===== src/rtl/envelope_pwm_shaper.sv =====
// ADSR envelope applied to a square-wave tone by PWM gating.
// Drives complementary speaker outputs; single clock domain.
module envelope_pwm_shaper #(
    parameter int unsigned LEVEL_W       = 8,
    parameter int unsigned ENV_DIV       = 64,
    parameter int unsigned ATTACK_STEP   = 16,
    parameter int unsigned DECAY_STEP    = 1,
    parameter int unsigned SUSTAIN_LEVEL = 96,
    parameter int unsigned RELEASE_STEP  = 2
) (
    input  logic               clk,
    input  logic               reset,
    input  logic               tone_in,
    input  logic               gate,
    output logic               pwm_out,
    output logic               pwm_out_n,
    output logic [LEVEL_W-1:0] level,
    output logic [2:0]         state,
    output logic               busy
);

    localparam int unsigned PW = $clog2(ENV_DIV);
    localparam logic [PW-1:0] PRESC_LAST = PW'(ENV_DIV - 1);
    localparam logic [LEVEL_W-1:0] MAX_L = '1;
    localparam logic [LEVEL_W-1:0] SUS_L = LEVEL_W'(SUSTAIN_LEVEL);
    localparam logic [LEVEL_W:0] ATT_E = (LEVEL_W+1)'(ATTACK_STEP);
    localparam logic [LEVEL_W:0] DEC_E = (LEVEL_W+1)'(DECAY_STEP);
    localparam logic [LEVEL_W:0] REL_E = (LEVEL_W+1)'(RELEASE_STEP);

    typedef enum logic [2:0] {
        IDLE    = 3'd0,
        ATTACK  = 3'd1,
        DECAY   = 3'd2,
        SUSTAIN = 3'd3,
        RELEASE = 3'd4
    } state_e;

    state_e             state_q;
    logic [LEVEL_W-1:0] level_q;
    logic [LEVEL_W-1:0] pwm_cnt_q;
    logic [PW-1:0]      presc_q;
    logic               gate_q;
    logic               pwm_q;
    logic               busy_q;

    logic               rise, fall, env_tick;
    logic [LEVEL_W:0]   att_sum, dec_raw, rel_raw;
    logic [LEVEL_W-1:0] att_d, dec_d, rel_d;

    assign rise     = gate & ~gate_q;
    assign fall     = ~gate & gate_q;
    assign env_tick = (presc_q == PRESC_LAST) & ~rise;

    // Extra top bit flags overflow/borrow so results saturate, never wrap
    assign att_sum = {1'b0, level_q} + ATT_E;
    assign dec_raw = {1'b0, level_q} - DEC_E;
    assign rel_raw = {1'b0, level_q} - REL_E;

    always_comb begin
        att_d = att_sum[LEVEL_W] ? MAX_L : att_sum[LEVEL_W-1:0];
        dec_d = dec_raw[LEVEL_W] ? '0 : dec_raw[LEVEL_W-1:0];
        if (dec_d < SUS_L) dec_d = SUS_L;
        rel_d = rel_raw[LEVEL_W] ? '0 : rel_raw[LEVEL_W-1:0];
    end

    always_ff @(posedge clk) begin
        if (reset) begin
            state_q   <= IDLE;
            level_q   <= '0;
            pwm_cnt_q <= '0;
            presc_q   <= '0;
            gate_q    <= 1'b0;
            pwm_q     <= 1'b0;
            busy_q    <= 1'b0;
        end else begin
            gate_q    <= gate;
            pwm_cnt_q <= pwm_cnt_q + 1'b1;
            pwm_q     <= tone_in & (pwm_cnt_q < level_q);
            if (rise || presc_q == PRESC_LAST) presc_q <= '0;
            else presc_q <= presc_q + 1'b1;

            if (rise) begin
                state_q <= ATTACK;
                busy_q  <= 1'b1;
            end else if (fall && (state_q == ATTACK ||
                                  state_q == DECAY ||
                                  state_q == SUSTAIN)) begin
                state_q <= RELEASE;
            end else if (env_tick) begin
                case (state_q)
                    ATTACK: begin
                        level_q <= att_d;
                        if (att_d == MAX_L) state_q <= DECAY;
                    end
                    DECAY: begin
                        level_q <= dec_d;
                        if (dec_d == SUS_L) state_q <= SUSTAIN;
                    end
                    RELEASE: begin
                        level_q <= rel_d;
                        if (rel_d == '0) begin
                            state_q <= IDLE;
                            busy_q  <= 1'b0;
                        end
                    end
                    default: ;
                endcase
            end
        end
    end

    assign pwm_out   = pwm_q;
    assign pwm_out_n = ~pwm_q;
    assign level     = level_q;
    assign state     = state_q;
    assign busy      = busy_q;

endmodule

===== config.mk =====
export PLATFORM = asap7
export DESIGN_NAME = envelope_pwm_shaper
export DESIGN_NICKNAME = d
export VERILOG_FILES = /design/src/rtl/envelope_pwm_shaper.sv
export SDC_FILE = /design/constraint.sdc
export NUM_CORES = 1
export LEC_CHECK = 0
export ABC_AREA = 1
export BUFFER_PORTS_ARGS = -buffer_cell BUFx2_ASAP7_75t_R
export CORE_MARGIN = 1.2
export CORE_UTILIZATION = 55
export CORNER = BC
export DETAILED_ROUTE_END_ITERATION = 16
export PLACE_DENSITY = 0.76
export SYNTH_ARGS = -nofsm -noshare
export SYNTH_HDL_FRONTEND = slang
export SYNTH_SLANG_ARGS = --single-unit

===== constraint.sdc =====
# times in ps, capacitances in fF
create_clock -name clk -period 355 [get_ports clk]
set_clock_uncertainty 15 [all_clocks]
set_input_delay 71 -clock clk [delete_from_list [all_inputs] [get_ports clk]]
set_output_delay 71 -clock clk [all_outputs]
set_load 0.5 [all_outputs]

==> results of run 1 <==
## worst reg2reg max path: stages, from the launching register on
cell and delay [ps]:
DFFHQNx1 61, AND3x1 53, NOR2x2 33, INVx4 15, NOR2x2 11, NOR2x2 12
AND2x4 21, OA21x2 19, OA21x2 15
## routing by layer
| metal | global-route usage (%) | vias up | part of all wire (%) |
|---|---|---|---|
| M7 | 0 | - | 0 |
| M6 | 0 | 0 | 0 |
| M5 | 1.42 | 0 | 1.4 |
| M4 | 1.49 | 12 | 9.0 |
| M3 | 13.9 | 109 | 46 |
| M2 | 19.2 | 1258 | 44 |
| M1 | - | 939 | - |
## how the worst min path moves through the flow
stage	to	cells after the start	slack, ps
CTS	gate_q	2	27
global placement	presc_q[0]	1	29
floorplan	presc_q[0]	1	28
global route	gate_q	2	26
detailed placement	presc_q[0]	1	29
finish	gate_q	2	28
## state kept, by name, summed over array words and instances (netlist names)
name and count:
level 8, pwm_cnt_q 8, presc_q 6, state 3
busy 1, gate_q 1, pwm_out 1
## synth_stat cells (5+ instances only)
cell type  number  share of area [%]
OAI21x1        17                6.1
XOR2x2          7                3.5
INVx2           7                1.3
AO21x1         14                3.8
NAND3x1         5                2.5
NAND2x1        23                6.2
AND3x1          9                2.4
AOI21x1        15                5.4
INVx1          32                4.3
OA21x2         23                7.2
NOR2x1         29                7.8
NAND2x2         7                3.1
AND2x2         15                4.0
AO32x1          5                1.8
DFFHQNx1       28                 25
## cell type report
type	count	area [um2]
Tap cell	54	1.57
Clock buffer	3	0.219
Clock inverter	1	0.0729
Fill cell	329	21.1
Multi-Input combinational cell	195	21.0
Timing Repair Buffer	17	1.24
Sequential cell	28	8.16
Inverter	44	2.19
## logic make-up after synthesis
logic type | Yosys count | share of synthesized area (%)
AOI/OAI and AO/OA | 87 | 30.0
xor gates and xnor gates | 7 | 3.45
buffers and inverters | 55 | 10.4
DFF | 28 | 25.1
and+or+nand+nor | 101 | 31.0
## power by group through the flow
stage                     Clock [mW]  Sequential (mW)  Combinational [mW]
after floorplan                    0            0.127              0.0169
after global routing          0.0569            0.124              0.0212
after CTS                     0.0538            0.123              0.0202
after global placement             0            0.128              0.0201
final                         0.0530            0.123              0.0202
after detailed placement           0            0.128              0.0202
## through the flow
stage          cell area, um2  hold slack (ps)  instances
2_1_floorplan            32.5             27.8        278
3_3_place_gp             34.1             29.2        338
3_5_place_dp             34.1             29.3        338
4_1_cts                  34.4             27.1        342
5_1_grt                  34.4             25.8        342
6_report                 34.4             27.6        342
==> run_results.csv, run 1 <==
group,metric,value,unit
status,status,"complete, no violations",
yosys,ys_seq_area_share,25.1,%
yosys,synthFlopType,"DFFHQNx1",
routing,wl_per_cell,1.73,um
power,power.density,5710,nW/um2
floorplanning,die-width,10.1,um
floorplanning,start_util,58.6,%
layout,final_common_cell,"INVx1",
power,power.share.switching,27.1,%
power,p_leak,23.4,nW
power,p_sw,0.0533,mW
hold_path,hp-start,"gate",
routing,detail_route.drc_violations,0,
global_route,overflow,0,
placement,gp_congestion,0.547,
layout,finalCoreUtilization,62.0,%
global_route,grt_max_degree,17,
clock_network,clock_latency,40,ps
yosys,synthArstFlopShare,0,%
sta,worst_slew_pin_slew,80.8,ps
floorplanning,fp.coreArea,55.5,um2
yosys,synth_cells,278,
global_route,grt_pass1_vias,2049,
power,pwr-share-comb,10.3,%
power,total_power,0.196,mW
layout,num_antenna_cells,0,
critical_path,crit_path_max_incr_delay,61,ps
clock_network,ctsHoldBuffers,0,
routing,drt-m2-wl,260,um
clock_network,cts_tree,"done",
critical_path,setup.worst_path.start,"state[1]",
critical_path,r2r-start,"state[1]",
critical_path,reg2reg_slack,91,ps
power,vdd_drop_max,1.84,mV
clock_network,cts_buffers,3,
yosys,ys_types,36,
sta,rsz0062_at_grt,"false",
global_route,grt_pass1_wl,974,um
floorplanning,dieArea,102,um2
routing,routed-wl-m3,269,um
clock_network,post-cts-setup-buffers,0,
sta,drv_slew,0,
critical_path,cp.required,371,ps
routing,drtIter0Drc,28,
yosys,avgSynthCellArea,0.117,um2
critical_path,path_class,"register to register",
hold_path,hold_class,"input port to register",
clock_network,post_cts_resized,0,
floorplanning,die_h,10.1,um
critical_path,rr_endpoint,"level[2]",
sta,setup_viol,0,
yosys,synth_nets,282,
critical_path,critical_path_depth,8,
critical_path,path_cells,"AND3x1 > NOR2x2 > INVx4 > NOR2x2 > NOR2x2 > AND2x4 > OA21x2 > OA21x2",
sta,fin_tns_setup,0,ps
clock_network,cts.path.max_buffers,2,
routing,via_count,2318,
critical_path,crit_family,"simple AND/OR/NAND/NOR gates",
sta,fmax,3.78,GHz
floorplanning,num_rows,27,
routing,postRouteAntennaNets,0,
sta,hold_viol,0,
routing,avgViaCountPerCell,6.78,
critical_path,reg2reg_depth,8,
power,sequentialPowerShare,62.7,%
layout,layout-drive-gt1-share,32.3,%
critical_path,critical_path.most_common_cell,"NOR2x2",
power,power.internal,0.143,mW
routing,firstDrtPassIters,3,
critical_path,crit_end,"level[2]",
global_route,grt_usage,7.41,%
floorplanning,io_pins,18,
flow_run,drv_cap,0,
layout,area.growth.synth_to_final,5.88,%
critical_path,crit_slowest_cell,"DFFHQNx1",
critical_path,path_buf_inv,1,
sta,layout_min_cycle_time,264,ps
sta,relSlewSlack,74.7,%
placement,dp_slack,94.7,ps
clock_network,cts-root-buf,"BUFx2",
layout,nets,293,
critical_path,crit_arrival,281,ps
yosys,synth_seq_cells,28,
yosys,syn_area,32.5,um2
critical_path,start_kind,"register",
sta,worst_slack,90.6,ps
clock_network,cts.sinks,28,
clock_network,clk_pin_slew,39,ps
critical_path,end_kind,"register",
sta,finalCritPeriodShare,74.5,%
critical_path,crit_fanout,11,
routing,wl,591,um
yosys,yosysWarnings,1,
routing,wl_m4,53,um
power,power.share.clock,27.0,%
clock_network,htreeDepth,1,
placement,numPortBuffers,17,
placement,hpwl,472,um
layout,most-common-layout-cells,"32 x INVx1, 29 x NOR2x1, 28 x DFFHQNx1",
Note: power is estimated with default switching activity, not from simulation.
==> inputs of run 2 (changes only) <==
- PLACE_DENSITY: 0.76 -> 0.78
- clock period: 355 -> 220 ps (I/O delays scaled with it)
==> run 2 against run 1 <==
The run now ends with negative setup slack unresolved; register-to-register slack worse by 95 ps; power up 64%; global-route usage up 0.31 points.
==> run_results.csv, run 2 (synthesized netlist as in run 1, its figures left out) <==
group,metric,value,unit
status,status,"finished, violations left",
status,violations,"negative setup slack",
critical_path,cp.required,236,ps
sta,relSlewSlack,81.2,%
critical_path,start_kind,"register",
floorplanning,die_h,10.1,um
global_route,overflow,0,
floorplanning,die-width,10.1,um
layout,final_common_cell,"BUFx3",
critical_path,crit_fanout,5,
placement,place_area,37.2,um2
floorplanning,fp.coreArea,55.5,um2
hold_path,hp-start,"tone_in",
floorplanning,start_util,58.6,%
global_route,grt_usage,7.72,%
sta,hold_viol,0,
clock_network,clock_latency,40,ps
routing,drtIter0Drc,65,
sta,drv_slew,0,
routing,via_count,2596,
clock_network,htreeDepth,1,
sta,worst_slack,-4.61,ps
placement,dp_slack,-4.57,ps
critical_path,crit_path_max_incr_delay,57,ps
layout,nets,345,
layout,most-common-layout-cells,"43 x BUFx3, 29 x INVx1, 26 x NOR2x1",
clock_network,cts-root-buf,"BUFx2",
routing,wl_per_cell,1.65,um
critical_path,end_kind,"register",
layout,multiInputGateArea,21.5,um2
critical_path,crit_slowest_cell,"DFFHQNx2",
critical_path,path_cells,"BUFx6f > INVx4 > NOR2x2 > NAND2x2 > NAND3x1 > NAND2x1 > INVx1 > OAI21x1 > NAND2x2 > OR3x1 > AOI21x1",
sta,worst_slew_pin_slew,60.2,ps
sta,finalCritPeriodShare,102,%
layout,design_area,40.0,um2
global_route,grt_pass1_wl,1020,um
power,p_leak,31.7,nW
routing,wl_m4,67,um
clock_network,cts.path.max_buffers,2,
sta,setup_viol,3,
layout,layout-drive-gt1-share,47.1,%
layout,num_antenna_cells,0,
routing,postRouteAntennaNets,0,
clock_network,cts.sinks,28,
sta,rsz0062_at_grt,"true",
routing,routed-wl-m3,310,um
sta,fmax,4.45,GHz
routing,wl,652,um
flow_run,drv_cap,0,
power,power.density,8060,nW/um2
layout,area.growth.synth_to_final,23.0,%
routing,drt-m2-wl,262,um
global_route,grt_pass1_vias,2349,
placement,numPortBuffers,17,
sta,fin_tns_setup,-8.12,ps
power,total_power,0.322,mW
sta,layout_min_cycle_time,225,ps
layout,seqCellArea,8.24,um2
power,vdd_drop_max,2.58,mV
floorplanning,io_pins,18,
hold_path,hold_class,"input port to register",
placement,gp_congestion,0.602,
layout,fillCellCount,293,
clock_network,cts_buffers,3,
placement,hpwl,487,um
clock_network,cts_tree,"done",
critical_path,critical_path.most_common_cell,"NAND2x2",
floorplanning,num_rows,27,
global_route,grt_max_degree,17,
critical_path,setup.worst_path.start,"level[3]",
critical_path,r2r-start,"level[3]",
clock_network,clk_pin_slew,37,ps
critical_path,path_class,"register to register",
routing,detail_route.drc_violations,0,
routing,firstDrtPassIters,4,
routing,avgViaCountPerCell,6.59,
critical_path,crit_arrival,240,ps
floorplanning,dieArea,102,um2
## run 2: through the flow
stage               utilization, %  instances  hold slack, ps
global route                  72.1        394            6.17
finish                        72.1        394            7.78
detailed placement            67.0        371            29.7
CTS                           68.9        379         0.00544
floorplan                        -        278            27.8
global placement              67.0        371            28.8
## run 2: report_power, final
part	switching (mW)	internal, mW
Clock	0.0629	0.0217
Sequential	0.00333	0.195
Combinational	0.0207	0.0184
Total	0.0869	0.235
## run 2: what timing repair did
action                     4_1_cts  5_1_grt
pin swaps                        9        9
gates resized for setup         11       10
setup buffers                    5       13
hold buffers                     0        1
hold endpoints to repair         0        1
setup endpoints to repair        7       12
gates cloned                     0        1
## run 2: critical path: cells and delay by family, from the launching register on
family                 cells  cell delay (ps)
and+or+nand+nor            6               85
DFF                        1               57
buffers and inverters      3               33
AOI/OAI and AO/OA          2               23
## run 2: layout make-up
| cell class | count | share of cell area (%) |
|---|---|---|
| Clock buffer | 3 | 0.547 |
| Clock inverter | 1 | 0.182 |
| Inverter | 44 | 5.65 |
| Multi-Input combinational cell | 196 | 53.8 |
| Sequential cell | 28 | 20.6 |
| Tap cell | 54 | 3.94 |
| Timing Repair Buffer | 68 | 15.2 |
## run 2: layer usage
metal,part of all wire (%),vias to the layer above,GRT usage (%)
M1,-,1044,-
M2,40,1391,18.8
M3,48,148,15.1
M4,10,13,1.61
M5,1.7,0,1.88
M6,0,0,0
M7,0,-,0
## run 2: path summary, 6_finish.rpt
| path | end | slack [ps] | cells after the start |
|---|---|---|---|
| worst max-delay path | state[1] | -5 | 11 |
| worst min register to register | presc_q[1] | 32 | 2 |
| worst min-delay path | pwm_out | 8 | 4 |
| worst max register to register | state[1] | -5 | 11 |
